`src/rtl/branch_resolve_unit_pkg.sv`:
```
// Shared types and constants for the branch resolve unit: condition codes,
// FSM states and the program labels used as branch targets.
package branch_resolve_unit_pkg;

  localparam int COND_W = 3;

  typedef enum logic [COND_W-1:0] {
    EQ  = 3'd0,
    NE  = 3'd1,
    LT  = 3'd2,
    GE  = 3'd3,
    LTU = 3'd4,
    GEU = 3'd5
  } br_cond_e;

  typedef enum logic {
    IDLE  = 1'b0,
    FLUSH = 1'b1
  } state_e;

  // Program labels of the reference program, as byte addresses.
  localparam int unsigned MAIN    = 4;
  localparam int unsigned LOOP    = 16;
  localparam int unsigned SUMA    = 56;
  localparam int unsigned SUMAAUX = 80;
  localparam int unsigned DONE    = 112;
  localparam int unsigned EXIT    = 128;

endpackage

```
`src/rtl/branch_resolve_unit_if.sv`:
```
// Decode/fetch-side bundle of the branch resolve unit. The master drives branch
// requests and stall; the slave (the unit) returns PC and redirect status.
interface branch_resolve_unit_if
  import branch_resolve_unit_pkg::*;
#(
  parameter int DATA_W = 8,
  parameter int PC_W   = 8,
  parameter int CNT_W  = 16
);

  logic              stall;
  logic              br_valid;
  logic              br_ready;
  logic [COND_W-1:0] br_cond;
  logic              op2_sel;
  logic [DATA_W-1:0] rs1_val;
  logic [DATA_W-1:0] rs2_val;
  logic [DATA_W-1:0] imm;
  logic [PC_W-1:0]   target;
  logic [PC_W-1:0]   pc;
  logic              taken;
  logic              flush;
  logic [CNT_W-1:0]  taken_count;

  modport master (
    output stall, br_valid, br_cond, op2_sel, rs1_val, rs2_val, imm, target,
    input  br_ready, pc, taken, flush, taken_count
  );

  modport slave (
    input  stall, br_valid, br_cond, op2_sel, rs1_val, rs2_val, imm, target,
    output br_ready, pc, taken, flush, taken_count
  );

endinterface

```
`src/rtl/branch_resolve_unit_compare.sv`:
```
// Combinational branch condition evaluation: signed and unsigned compares of
// two DATA_W operands. Reserved condition codes never take.
module branch_compare
  import branch_resolve_unit_pkg::*;
#(
  parameter int DATA_W = 8
) (
  input  logic [COND_W-1:0] cond,
  input  logic [DATA_W-1:0] op1,
  input  logic [DATA_W-1:0] op2,
  output logic              take
);

  logic signed [DATA_W-1:0] op1_s;
  logic signed [DATA_W-1:0] op2_s;

  assign op1_s = $signed(op1);
  assign op2_s = $signed(op2);

  always_comb begin
    take = 1'b0;
    case (cond)
      EQ:      take = (op1 == op2);
      NE:      take = (op1 != op2);
      LT:      take = (op1_s < op2_s);
      GE:      take = (op1_s >= op2_s);
      LTU:     take = (op1 < op2);
      GEU:     take = (op1 >= op2);
      default: take = 1'b0;
    endcase
  end

endmodule

```
`src/rtl/branch_resolve_unit.sv`:
```
// Fetch PC owner and conditional branch resolver. A taken branch redirects the
// PC one cycle after acceptance and then holds flush high for FLUSH_CYCLES.
module branch_resolve_unit
  import branch_resolve_unit_pkg::*;
#(
  parameter int DATA_W       = 8,
  parameter int PC_W         = 8,
  parameter int PC_STEP      = 4,
  parameter int RESET_PC     = 4,
  parameter int FLUSH_CYCLES = 2,
  parameter int CNT_W        = 16
) (
  input logic                  clk,
  input logic                  rst_n,
  branch_resolve_unit_if.slave bus
);

  localparam logic [PC_W-1:0] PC_INC     = PC_W'(PC_STEP);
  localparam logic [PC_W-1:0] PC_RST     = PC_W'(RESET_PC);
  localparam logic [3:0]      FLUSH_INIT = 4'(FLUSH_CYCLES - 1);

  function automatic logic [CNT_W-1:0] sat_inc(input logic [CNT_W-1:0] v);
    return (&v) ? v : v + CNT_W'(1);
  endfunction

  // Stage 0: operand select, compare and acceptance (combinational)
  logic [DATA_W-1:0] op2_p0;
  logic              take_p0;
  logic              accept_p0;
  logic              ready_p0;

  // Stage 1: registered PC, FSM and status
  state_e            state_p1, state_d;
  logic [3:0]        fcnt_p1, fcnt_d;
  logic [PC_W-1:0]   pc_p1, pc_d;
  logic              taken_p1, taken_d;
  logic [CNT_W-1:0]  cnt_p1, cnt_d;

  assign op2_p0    = bus.op2_sel ? bus.imm : bus.rs2_val;
  assign ready_p0  = (state_p1 == IDLE) && !bus.stall;
  assign accept_p0 = bus.br_valid && ready_p0;

  branch_compare #(
    .DATA_W (DATA_W)
  ) u_compare (
    .cond (bus.br_cond),
    .op1  (bus.rs1_val),
    .op2  (op2_p0),
    .take (take_p0)
  );

  always_comb begin
    state_d = state_p1;
    fcnt_d  = fcnt_p1;
    pc_d    = pc_p1;
    taken_d = 1'b0;
    cnt_d   = cnt_p1;
    case (state_p1)
      IDLE: begin
        if (accept_p0 && take_p0) begin
          pc_d    = bus.target;
          taken_d = 1'b1;
          cnt_d   = sat_inc(cnt_p1);
          state_d = FLUSH;
          fcnt_d  = FLUSH_INIT;
        end else if (!bus.stall) begin
          pc_d = pc_p1 + PC_INC;
        end
      end
      FLUSH: begin
        if (!bus.stall) begin
          pc_d = pc_p1 + PC_INC;
        end
        // The flush window is time-based, so the countdown ignores stall.
        if (fcnt_p1 == 4'd0) begin
          state_d = IDLE;
          fcnt_d  = 4'd0;
        end else begin
          fcnt_d = fcnt_p1 - 4'd1;
        end
      end
      default: begin
        state_d = IDLE;
        fcnt_d  = 4'd0;
      end
    endcase
  end

  always_ff @(posedge clk) begin
    if (!rst_n) begin
      state_p1 <= IDLE;
      fcnt_p1  <= 4'd0;
      pc_p1    <= PC_RST;
      taken_p1 <= 1'b0;
      cnt_p1   <= '0;
    end else begin
      state_p1 <= state_d;
      fcnt_p1  <= fcnt_d;
      pc_p1    <= pc_d;
      taken_p1 <= taken_d;
      cnt_p1   <= cnt_d;
    end
  end

  assign bus.br_ready    = ready_p0;
  assign bus.pc          = pc_p1;
  assign bus.taken       = taken_p1;
  assign bus.flush       = (state_p1 == FLUSH);
  assign bus.taken_count = cnt_p1;

endmodule

```
`src/flat_wrapper.sv`:
```
// flat-port wrapper written by rule: the top's interface ports become plain ports
module branch_resolve_unit_flat import branch_resolve_unit_pkg::*;
#(
  parameter int DATA_W       = 8,
  parameter int PC_W         = 8,
  parameter int PC_STEP      = 4,
  parameter int RESET_PC     = 4,
  parameter int FLUSH_CYCLES = 2,
  parameter int CNT_W        = 16
)
  (clk, rst_n, bus_stall, bus_br_valid, bus_br_cond, bus_op2_sel, bus_rs1_val, bus_rs2_val, bus_imm, bus_target, bus_br_ready, bus_pc, bus_taken, bus_flush, bus_taken_count);
  branch_resolve_unit_if #(.DATA_W(DATA_W), .PC_W(PC_W), .CNT_W(CNT_W)) bus_i ();
  input logic clk;
  input logic rst_n;
  input wire logic [$bits(bus_i.stall)-1:0] bus_stall;
  input wire logic [$bits(bus_i.br_valid)-1:0] bus_br_valid;
  input wire logic [$bits(bus_i.br_cond)-1:0] bus_br_cond;
  input wire logic [$bits(bus_i.op2_sel)-1:0] bus_op2_sel;
  input wire logic [$bits(bus_i.rs1_val)-1:0] bus_rs1_val;
  input wire logic [$bits(bus_i.rs2_val)-1:0] bus_rs2_val;
  input wire logic [$bits(bus_i.imm)-1:0] bus_imm;
  input wire logic [$bits(bus_i.target)-1:0] bus_target;
  output wire logic [$bits(bus_i.br_ready)-1:0] bus_br_ready;
  output wire logic [$bits(bus_i.pc)-1:0] bus_pc;
  output wire logic [$bits(bus_i.taken)-1:0] bus_taken;
  output wire logic [$bits(bus_i.flush)-1:0] bus_flush;
  output wire logic [$bits(bus_i.taken_count)-1:0] bus_taken_count;
  assign bus_i.stall = bus_stall;
  assign bus_i.br_valid = bus_br_valid;
  assign bus_i.br_cond = bus_br_cond;
  assign bus_i.op2_sel = bus_op2_sel;
  assign bus_i.rs1_val = bus_rs1_val;
  assign bus_i.rs2_val = bus_rs2_val;
  assign bus_i.imm = bus_imm;
  assign bus_i.target = bus_target;
  assign bus_br_ready = bus_i.br_ready;
  assign bus_pc = bus_i.pc;
  assign bus_taken = bus_i.taken;
  assign bus_flush = bus_i.flush;
  assign bus_taken_count = bus_i.taken_count;
  branch_resolve_unit #(.DATA_W(DATA_W), .PC_W(PC_W), .PC_STEP(PC_STEP), .RESET_PC(RESET_PC), .FLUSH_CYCLES(FLUSH_CYCLES), .CNT_W(CNT_W)) u_core (.clk(clk), .rst_n(rst_n), .bus(bus_i));
endmodule
```
`config.mk`:
```
export PLATFORM = asap7
export DESIGN_NAME = branch_resolve_unit_flat
export DESIGN_NICKNAME = d
export VERILOG_FILES = /design/src/rtl/branch_resolve_unit_pkg.sv /design/src/rtl/branch_resolve_unit_if.sv /design/src/rtl/branch_resolve_unit_compare.sv /design/src/rtl/branch_resolve_unit.sv /design/src/flat_wrapper.sv
export SDC_FILE = /design/constraint.sdc
export NUM_CORES = 1
export LEC_CHECK = 0
export BUFFER_PORTS_ARGS = -buffer_cell BUFx2_ASAP7_75t_R
export CAP_MARGIN = 10
export CORE_MARGIN = 0.5
export CORE_UTILIZATION = 25
export CORNER = WC
export CTS_BUF_LIST = BUFx4_ASAP7_75t_R
export DETAILED_ROUTE_END_ITERATION = 8
export GPL_ROUTABILITY_DRIVEN = 1
export PLACE_DENSITY = 0.5
export SLEW_MARGIN = 40
export SYNTH_ARGS = -nofsm -noshare
export SYNTH_HDL_FRONTEND = slang
export SYNTH_SLANG_ARGS = --single-unit
```
`constraint.sdc`:
```
# times in ps, capacitances in fF
create_clock -name clk -period 1625 [get_ports clk]
set_input_delay 81.25 -clock clk [delete_from_list [all_inputs] [get_ports clk]]
set_output_delay 81.25 -clock clk [all_outputs]
set_load 2 [all_outputs]
```
==> results of run 1 <==
-- through the flow --
step | hold WS, ps | total power, mW | worst slack (ps)
2_1_floorplan | 91.4 | 0.0272 | 967
3_3_place_gp | 95.5 | 0.0293 | 817
3_5_place_dp | 98.5 | 0.0293 | 810
4_1_cts | 51.9 | 0.0403 | 898
5_1_grt | 49.5 | 0.0416 | 874
6_report | 54.3 | 0.0400 | 898
-- registers in the layout (all words and copies together), names as in the netlist --
signal                  cells
u_core.bus.taken_count     16
u_core.bus.pc               8
u_core.fcnt_p1              4
u_core.bus.flush            1
u_core.bus.taken            1
-- layer usage --
layer / routed length (microns) / GRT usage, % / up-vias
M1: - / - / 1016
M2: 246 / 10.6 / 1183
M3: 247 / 8.66 / 104
M4: 48 / 1.88 / 25
M5: 17 / 1.72 / 0
M6: 0 / 0 / 0
M7: 0 / 0 / -
-- placed cells by master (no fill, tap or decap), types with 6 or more instances in the layout --
master    netlist  final
AND2x2         19     19
AND3x1         12     12
AO21x1         15     15
BUFx2          13     67
BUFx4           0      6
DFFHQNx1       30     30
INVx1          44     44
NAND2x1        13     13
OA211x2        15     15
OA21x2         14     14
OAI21x1        14     14
OR2x2           9      9
OR3x1          16     16
OR4x1          11     11
XNOR2x2         9      9
-- power groups by stage --
stage / combinational, mW / clock [mW] / sequential [mW]
floorplan: 0.00813 / 0 / 0.0190
global placement: 0.0102 / 0 / 0.0191
detailed placement: 0.0102 / 0 / 0.0191
CTS: 0.0102 / 0.0117 / 0.0185
global route: 0.0109 / 0.0122 / 0.0185
finish: 0.0103 / 0.0113 / 0.0185
-- worst register-to-register path, stage by stage (launching register included) --
cell and delay, ps:
DFFHQNx1 102, OR3x1 66, OR4x1 76, OR4x1 73, OR3x1 61, OR4x1 78
OR2x2 51, NOR2x2 38, OR3x1 48, OAI21x1 16, OA211x2 56
-- cell type report --
cell class | count | area (sq um) | share of cell area (%)
multi-input cells | 173 | 18.2 | 48.8
flip-flops and latches | 30 | 8.75 | 23.5
repair buffers | 69 | 5.18 | 13.9
well taps | 82 | 2.39 | 6.43
inverters | 45 | 1.98 | 5.33
clock buffers | 6 | 0.612 | 1.65
clock inverters | 2 | 0.117 | 0.314
-- final timing paths --
kind | from | end | depth (start not counted)
worst max-delay path | bus_op2_sel | u_core.bus.taken_count[4]$_SDFFE_PN0P_ | 14
worst min-delay path | bus_target[1] | u_core.bus.pc[1]$_SDFFE_PN0P_ | 2
worst max register to register | u_core.bus.taken_count[1]$_SDFFE_PN0P_ | u_core.bus.taken_count[4]$_SDFFE_PN0P_ | 10
worst min register to register | u_core.fcnt_p1[3]$_SDFFE_PN0P_ | u_core.fcnt_p1[3]$_SDFFE_PN0P_ | 2
-- kinds of logic (layout without fill, tap and decap cells) --
group           after synthesis  in the layout  synth area share, %
compound gates               72             72                 26.2
flops                        30             30                 28.2
buf+inv                      70            122                 13.4
xor+xnor                      9              9                 4.65
simple gates                 89             89                 26.3
fa+ha+maj                     3              3                 1.27
==> impl_results.md, run 1 <==
- Buffers added on ports: 66
- Starting Density: 25.3%
- DP HPWL: 446 microns
- Synth cell count leaders: INVx1, DFFHQNx1, AND2x2, OR3x1
- CP max stage cell: AOI21x1
- I/O pin cnt: 67
- Seq/Total Area, Yosys: 28.2%
- Clock Skew: 5.34 ps
- Post-cts repair resize count: 0
- Iteration-0 DRC Markers: 27
- Cell Chain, Critical Path: BUFx2, INVx2, AO21x1, XNOR2x2, OR5x1, AO32x1, AND3x1, OA21x2, AOI21x1, BUFx2, BUFx6f, BUFx6f, OAI21x1, OA211x2
- Hold Path Class: primary input to flip-flop
- Share of post-route cells with drive strength above 1: 46.8%
- CTS Sinks: 30
- Fin crit period: 727 ps
- Synth area leaders: DFFHQNx1, INVx1, OA211x2
- GRT Overall Usage: 4.64%
- Worst slew pin tran: 180 ps
- CTS tree: done
- CP delay by family, top: compound AO/OA/AOI/OAI gates
- Final instance area: 37.2 sq um
- Routability cong.: 0.488
- CP arrival: 796 ps
- Status: finished clean
- Hold_buf cts: 0
- Pre-Repair DR Iteration Count: 2
- Peak VDD IR: 481 uV
- Vias in the first global route: 2273
- Post-Synthesis Cells: 273
- Leakage power: 479 nW
- Switching power total: 10.8 uW
- Syn Area/Cell: 0.114 sq um
- Largest area contributor in the netlist: DFFHQNx1
- Overflow after GRT: 0
- Setup TNS: 0 ps
- Yosys cell types: 31
- Critical path buffers and inverters: 5
- Logic gate share of total power: 25.7%
- Crit. End Element: flip-flop
- Post-synth ARST share: 0%
- Clock H-tree levels: 2
- Share of the synthesized area in the top cell type: 28.2%
- Period utilization: 44.7%
- Worst EP required: 1694 ps
- Worst-path maximum fanout: 15
- Die W: 12.1 microns
- Area growth syn-to-layout: 19.7%
- Clock share of power: 28.2%
- DRT antenna net count: 0
- DR WL/cell: 1.38 microns
- Post-route insts no fill: 407
- # rows: 41
- Sw Ratio: 27.0%
- Diode count: 0
- Fillers: 632
- Placed cell area: 36.2 sq um
- Cell Int Power: 28.7 uW
- PD cells: 1080 nW/um^2
- Placed insts: 397
- Top_reg_cell synth: DFFHQNx1
- WS Path Type: primary input to flip-flop
- Ys Warns: 1
- Setup violators final: 0
- Max incr delay on CP: 88 ps
- Core Region: 123 sq um
- Count leader, synth: INVx1
- # DRC: 0
- Final Core Density: 30.3%
- Final hold vios: 0
- First-pass GRT wire length: 923 microns
- Syn Nets: 313
- Final net count: 364
- Relative slew margins: 43.9%
- Netlist Area Pre-Place: 31.1 sq um
- Setup Buffers After CTS: 0
- Startpoint class of the critical path: primary input
- RSZ-0062 raised after global routing: no
- Flop2flop setup slack: 954 ps
- TritonCTS Buffers: 5
- CTS root buffer: BUFx4
- Final wirelength: 561 microns
- FMAX: 1380 MHz
- Clock-pin slew on the worst setup and hold paths: 28 ps
- Reg power frac: 46.1%
- Final slew viol count: 0
- Clock buffer depth: 2
- Die ar.: 148 sq um
- Pin count of the biggest net entering global routing: 31
- Flops & latches, synth: 30
- Via count: 2328
- Max-cap violations: 0
- Worst skew pair latency: 77 ps
- Via density: 5.72
- Die height: 12.1 microns
Note: power is estimated with default switching activity, not from simulation.
==> run 2: changes to the inputs <==
Settings changed: ABC_AREA set to 1, PLACE_DENSITY 0.5 to 0.48.
Clock period 1625 ps to 680 ps, I/O delays scaled along.
==> impl_results.md, run 2 <==
- Hold Path Class: primary input to flip-flop
- RSZ-0062 raised after global routing: no
- Relative slew margins: 53.0% (+9.2 points)
- DRT antenna net count: 0 (unchanged)
- Startpoint class of the critical path: flip-flop
- Die ar.: 215 sq um (+46%)
- Final net count: 525 (+44%)
- Pin count of the biggest net entering global routing: 34 (+9.7%)
- Cell Int Power: 71.9 uW (+150%)
- DR WL/cell: 1.41 microns (+2.1%)
- Synth cell count leaders: INVx1, OAI21x1, NOR2x1, NAND2x1, AOI21x1
- Yosys cell types: 26 (-16%)
- Fin crit period: 609 ps
- Count leader, synth: INVx1
- Min-delay src: rst_n
- Period utilization: 89.6%
- Area growth syn-to-layout: 15.7%
- R2R Path End: u_core.bus.taken_count[14]$_SDFFE_PN0P_
- Post-placement setup slack: 59.4 ps (-751 ps)
- Setup violators final: 0 (unchanged)
- Status: finished clean
- Peak VDD IR: 689 uV (+43%)
- TritonCTS Buffers: 5 (unchanged)
- Hold Crit Depth: 2 (unchanged)
- Setup ws final: 70.5 ps (-828 ps)
- Reg power frac: 39.8% (-6.3 points)
- M3 routed WL: 390 microns (+58%)
- Reg2Reg Depth: 11 (+1)
- Crit. End Element: flip-flop
- First-pass GRT wire length: 1.42 mm (+54%)
- Via count: 3246 (+39%)
- Setup TNS: 0 ps (unchanged)
- # DRC: 0 (unchanged)
- Worst EP required: 740 ps (-954 ps)
- Max-cap violations: 0 (unchanged)
- WS Path Type: flip-flop to flip-flop
- Worst Hold Path EP: u_core.bus.pc[2]$_SDFF_PN1_
- Leakage power: 611 nW (+28%)
- # rows: 50 (+22%)
- Die height: 14.7 microns (+21%)
- GRT Overall Usage: 5.03% (+0.39 points)
- Post-synth ARST share: 0% (unchanged)
- Clock buffer depth: 2 (unchanged)
- CP arrival: 669 ps (-126 ps)
- FMAX: 1640 MHz
- DP HPWL: 705 microns (+58%)
- Syn Area/Cell: 0.113 sq um (-0.61%)
- Ys Warns: 1 (unchanged)
- Clock Skew: 5.07 ps (-0.271 ps)
- Logic gate share of total power: 35.6% (+9.9 points)
- Diode count: 0 (unchanged)
- Final hold vios: 0 (unchanged)
- Post-layout power: 112 uW (+180%)
- Netlist Area Pre-Place: 46.6 sq um (+50%)
- Seq/Total Area, Yosys: 18.8% (-9.4 points)
- Top_reg_cell synth: DFFHQNx1
- Syn Nets: 452 (+44%)
- Core Region: 184 sq um (+50%)
- Worst R2R Start: u_core.bus.taken_count[0]$_SDFFE_PN0P_
- WL M2: 353 microns (+43%)
- Most frequent cells in the layout: BUFx2, INVx1, OAI21x1
- M4 Wirelength: 53 microns (+10%)
- Worst slew pin tran: 150 ps (-29.4 ps)
- Routability cong.: 0.528 (+8.2%)
- Vias in the first global route: 3274 (+44%)
- Pre-Repair DR Iteration Count: 3 (+1)
- Starting Density: 25.4% (about the same)
- Flops & latches, synth: 30 (unchanged)
- Final slew viol count: 0 (unchanged)
- PD cells: 2070 nW/um^2 (+93%)
- Buffers added on ports: 66 (unchanged)
- Synth area leaders: DFFHQNx1, OAI21x1, AOI21x1
- CTS tree: done
- Most common cell after layout, fill and taps aside: BUFx2
- Via density: 5.54 (-3.2%)
- I/O pin cnt: 67 (unchanged)
- CTS root buffer: BUFx4
- Switching power total: 39.3 uW (+260%)
- Clock H-tree levels: 2 (unchanged)
- Flop2flop setup slack: 71 ps (-884 ps)
- Worst skew pair latency: 78 ps (about the same)
- Overflow after GRT: 0 (unchanged)
- Largest area contributor in the netlist: DFFHQNx1
- Worst-path maximum fanout: 12 (-3)
- Fillers: 915 (+45%)
- Post-Synthesis Cells: 412 (+51%)
- CTS Sinks: 30 (unchanged)
- Number of flip-flops in the largest register: 16 (unchanged)
- Share of the synthesized area in the top cell type: 18.8% (-9.4 points)
- Final wirelength: 825 microns (+47%)
- Iteration-0 DRC Markers: 19 (-30%)
- Clock-pin slew on the worst setup and hold paths: 31 ps (+3 ps)
- Share of post-route cells with drive strength above 1: 30.9% (-16 points)
- Die W: 14.7 microns (+21%)
- Sw Ratio: 35.1% (+8.1 points)
- Clock share of power: 24.6% (-3.6 points)
run 2: changes by cell type in the layout (fill, tap and decap cells not counted), moves of 9 or more:
cell / before / now
OA211x2: 15 / 0
OR3x1: 16 / 2
INVx1: 44 / 73
NAND2x1: 13 / 46
XNOR2x2: 9 / 0
BUFx2: 67 / 78
OR4x1: 11 / 0
NOR2x1: 3 / 52
OAI21x1: 14 / 55
AOI21x1: 3 / 41
XOR2x2: 0 / 12
NAND3x1: 0 / 19
OA21x2: 14 / 5
run 2: cell families after synthesis:
family / synth area share, %
flops: 18.8
simple gates: 37.3
compound gates: 26.6
buf+inv: 13.2
xor+xnor: 4.13
run 2: worst max-delay path: stages (launching register included):
cell and delay [ps]:
DFFHQNx1 105, NOR2x1 41, AND2x4 41, NAND3x1 39, NOR3x1 49, NAND3x1 60
NOR2x2 39, AND2x4 40, NAND2x2 55, BUFx2 71, NAND3x1 23, AOI21x1 22
run 2: worst max-delay path by stage:
stage                                                       from                                 endpoint  slack (ps)  cells past startpoint
after floorplan           u_core.bus.taken_count[0]$_SDFFE_PN0P_   u_core.bus.taken_count[6]$_SDFFE_PN0P_         140                     11
after global placement    u_core.bus.taken_count[0]$_SDFFE_PN0P_  u_core.bus.taken_count[14]$_SDFFE_PN0P_          66                     11
after detailed placement                             bus_op2_sel           u_core.fcnt_p1[0]$_SDFFE_PN0P_          59                     15
after CTS                 u_core.bus.taken_count[0]$_SDFFE_PN0P_  u_core.bus.taken_count[14]$_SDFFE_PN0P_          65                     11
after global routing      u_core.bus.taken_count[0]$_SDFFE_PN0P_  u_core.bus.taken_count[14]$_SDFFE_PN0P_          37                     11
final                     u_core.bus.taken_count[0]$_SDFFE_PN0P_  u_core.bus.taken_count[14]$_SDFFE_PN0P_          71                     11
run 2: power groups by stage:
stage | clock network [mW] | logic [mW] | registers (mW)
after CTS | 0.0284 | 0.0404 | 0.0445
after global routing | 0.0299 | 0.0425 | 0.0445
final | 0.0275 | 0.0398 | 0.0445
after detailed placement | 0 | 0.0398 | 0.0460
after floorplan | 0 | 0.0330 | 0.0458
after global placement | 0 | 0.0391 | 0.0460
run 2: stage by stage:
step	hold WS (ps)	std cells	utilization, %	area, sq um
2_1_floorplan	44.0	412	-	46.6
3_3_place_gp	73.9	568	28.5	52.3
5_1_grt	2.71	586	29.3	53.9
6_report	3.41	586	29.3	53.9
4_1_cts	2.98	586	29.3	53.9
3_5_place_dp	74.6	570	28.6	52.6
run 2: repair_timing:
item | CTS | global route
setup endpoints to repair | 0 | 0
setup buffers | 0 | 0
hold endpoints to repair | 8 | 0
hold buffers | 8 | 0
gates resized for setup | 0 | 0
run 2: area by class of cell:
class,count,area [sq um],area share (%)
Clock buffer,6,0.612,1.14
Timing Repair Buffer,82,6.24,11.6
Tap cell,100,2.92,5.41
Inverter,78,3.59,6.65
Sequential cell,30,8.75,16.2
Multi-Input combinational cell,288,31.7,58.8
Clock inverter,2,0.117,0.216
run 2: per-layer routing:
| metal | share of wire [%] | vias up | global-route usage [%] |
|---|---|---|---|
| M7 | 0 | - | 0 |
| M1 | - | 1427 | - |
| M5 | 3.4 | 0 | 1.57 |
| M3 | 47 | 112 | 9.87 |
| M4 | 6.4 | 32 | 1.19 |
| M2 | 43 | 1675 | 11.8 |
| M6 | 0 | 0 | 0 |
==> run 3: changes to the inputs <==
Settings changed: CORE_UTILIZATION 25 to 58, PLACE_DENSITY 0.48 to 0.88.
==> impl_results.md, run 3 (synthesized netlist as in run 2, its figures left out) <==
- CP arrival: 666 ps (-3 ps)
- DP HPWL: 615 microns (-13%)
- Pin count of the biggest net entering global routing: 34 (unchanged)
- Worst skew pair latency: 77 ps (about the same)
- Diode count: 0 (unchanged)
- Flop2flop setup slack: 70 ps (about the same)
- First-pass GRT wire length: 1.30 mm (-8.9%)
- Vias in the first global route: 3282 (+0.24%)
- Final hold vios: 0 (unchanged)
- DRT antenna net count: 0 (unchanged)
- Post-route insts no fill: 550 (-6.1%)
- Share of post-route cells with drive strength above 1: 30.6% (-0.29 points)
- Starting Density: 58.7% (+33 points)
- TritonCTS Buffers: 5 (unchanged)
- Pre-Repair DR Iteration Count: 3 (unchanged)
- Leakage power: 605 nW (-0.85%)
- Post-layout power: 109 uW (-2.1%)
- I/O pin cnt: 67 (unchanged)
- Worst slew pin tran: 145 ps (-5.66 ps)
- Area growth syn-to-layout: 13.0%
- Cell Chain, Critical Path: NOR2x1, AND2x4, NAND3x1, NOR3x1, NAND3x1, NOR2x2, AND2x4, NAND2x2, BUFx3, NAND3x1, AOI21x1
- Overflow after GRT: 0 (unchanged)
- Relative slew margins: 54.8% (+1.8 points)
- FMAX: 1640 MHz (-0.11%)
- Worst-path maximum fanout: 14 (+2)
- Via density: 6.00 (+8.4%)
- Status: finished clean
- CTS tree: done
- Critical path buffers and inverters: 1 (unchanged)
- Die W: 9.96 microns (-32%)
- # rows: 33 (-34%)
- Die height: 9.96 microns (-32%)
- Iteration-0 DRC Markers: 29 (+10)
- Clock Skew: 4.31 ps (-0.761 ps)
- Peak VDD IR: 977 uV (+42%)
- R2R Path End: u_core.bus.taken_count[5]$_SDFFE_PN0P_
- Hold Path Class: primary input to flip-flop
- Fin crit period: 610 ps (+0.674 ps)
- Period utilization: 89.7% (+0.099 points)
- Via count: 3301 (+1.7%)
- Final slew viol count: 0 (unchanged)
- PD cells: 2080 nW/um^2 (+0.30%)
- Routability cong.: 0.512 (-3.0%)
- Post-placement setup slack: 40.9 ps (-18.5 ps)
- CTS root buffer: BUFx4
- Setup ws final: 69.9 ps (-0.674 ps)
- Most frequent cells in the layout: BUFx2, INVx1, OAI21x1
- Clock buffer depth: 2 (unchanged)
- Critical path's most frequent cell: NAND3x1
- Clock-pin slew on the worst setup and hold paths: 30 ps (about the same)
- Core Region: 79.4 sq um (-57%)
- WS Path Type: flip-flop to flip-flop
- Final net count: 523 (-0.38%)
- Setup TNS: 0 ps (unchanged)
- Number of flip-flops in the largest register: 16 (unchanged)
- Reg2Reg Depth: 11 (unchanged)
- Most common cell after layout, fill and taps aside: BUFx2
- Clock H-tree levels: 2 (unchanged)
- Final wirelength: 722 microns (-12%)
- Min-delay src: rst_n
- Crit. End Element: flip-flop
- RSZ-0062 raised after global routing: no
- CTS Sinks: 30 (unchanged)
- CP max stage cell: DFFHQNx1
- Setup violators final: 0 (unchanged)
- # DRC: 0 (unchanged)
- Startpoint class of the critical path: flip-flop
- Buffers added on ports: 66 (unchanged)
- Worst R2R Start: u_core.bus.taken_count[0]$_SDFFE_PN0P_
- Hold Crit Depth: 2 (unchanged)
- DR WL/cell: 1.31 microns (-6.8%)
- Worst Hold Path EP: u_core.bus.pc[2]$_SDFF_PN1_
- Post-cts repair resize count: 0 (unchanged)
- CP delay by family, top: simple AND/OR/NAND/NOR gates
- GRT Overall Usage: 9.71% (+4.7 points)
- Die ar.: 99.2 sq um (-54%)
- Max incr delay on CP: 105 ps (about the same)
- Placed insts: 534 (-6.3%)
- Max-cap violations: 0 (unchanged)
- Worst EP required: 736 ps (-4 ps)
[run 3: cell count changes in the layout (fill, tap and decap cells not counted)]
cell    before  now
INVx2        5    6
BUFx4        6    5
BUFx3        0    1
BUFx6f       3    2
BUFx2       78   77
BUFx5        1    0
[run 3: worst max path at each step]
stage / startpoint / end / slack, ps / cells past startpoint
finish: u_core.bus.taken_count[0]$_SDFFE_PN0P_ / u_core.bus.taken_count[5]$_SDFFE_PN0P_ / 70 / 11
global route: u_core.bus.taken_count[0]$_SDFFE_PN0P_ / u_core.bus.taken_count[6]$_SDFFE_PN0P_ / 45 / 11
CTS: u_core.bus.taken_count[0]$_SDFFE_PN0P_ / u_core.bus.taken_count[8]$_SDFFE_PN0P_ / 69 / 11
detailed placement: bus_op2_sel / u_core.bus.taken_count[13]$_SDFFE_PN0P_ / 41 / 15
global placement: bus_op2_sel / u_core.bus.taken_count[13]$_SDFFE_PN0P_ / 55 / 15
floorplan: u_core.bus.taken_count[0]$_SDFFE_PN0P_ / u_core.bus.taken_count[6]$_SDFFE_PN0P_ / 140 / 11
[run 3: where the power goes]
part / internal (mW) / switching (mW) / leakage, nW
logic: 0.0154 / 0.0235 / 517
registers: 0.0433 / 0.00108 / 77.6
clock network: 0.0113 / 0.0144 / 10.4
total: 0.0700 / 0.0389 / 605
[run 3: timing repair]
item / in CTS / in global routing
hold buffers: 8 / 0
hold endpoints to repair: 8 / 0
setup buffers: 0 / 0
[run 3: metal layers]
metal	wire, microns	share of wire, %	vias up	global-route usage (%)
M1	-	-	1424	-
M2	264	37	1694	20.5
M3	381	53	146	21.2
M4	46	6.4	37	1.69
M5	30	4.2	0	3.33
M6	0	0	0	0
M7	0	0	-	0
[run 3: cell type report]
type | count | area (sq um)
Clock buffer | 5 | 0.510
Clock inverter | 3 | 0.175
Fill cell | 426 | 26.8
Inverter | 78 | 3.59
Multi-Input combinational cell | 288 | 31.7
Sequential cell | 30 | 8.75
Tap cell | 66 | 1.92
Timing Repair Buffer | 80 | 5.99
[run 3: through the flow]
step                      hold slack [ps]  area, sq um  utilization (%)
after floorplan                      44.0         46.6                -
after global placement               73.6         51.4             64.7
after detailed placement             75.2         51.4             64.7
after CTS                            1.13         52.6             66.3
after global routing                0.998         52.6             66.3
final                                1.49         52.6             66.3
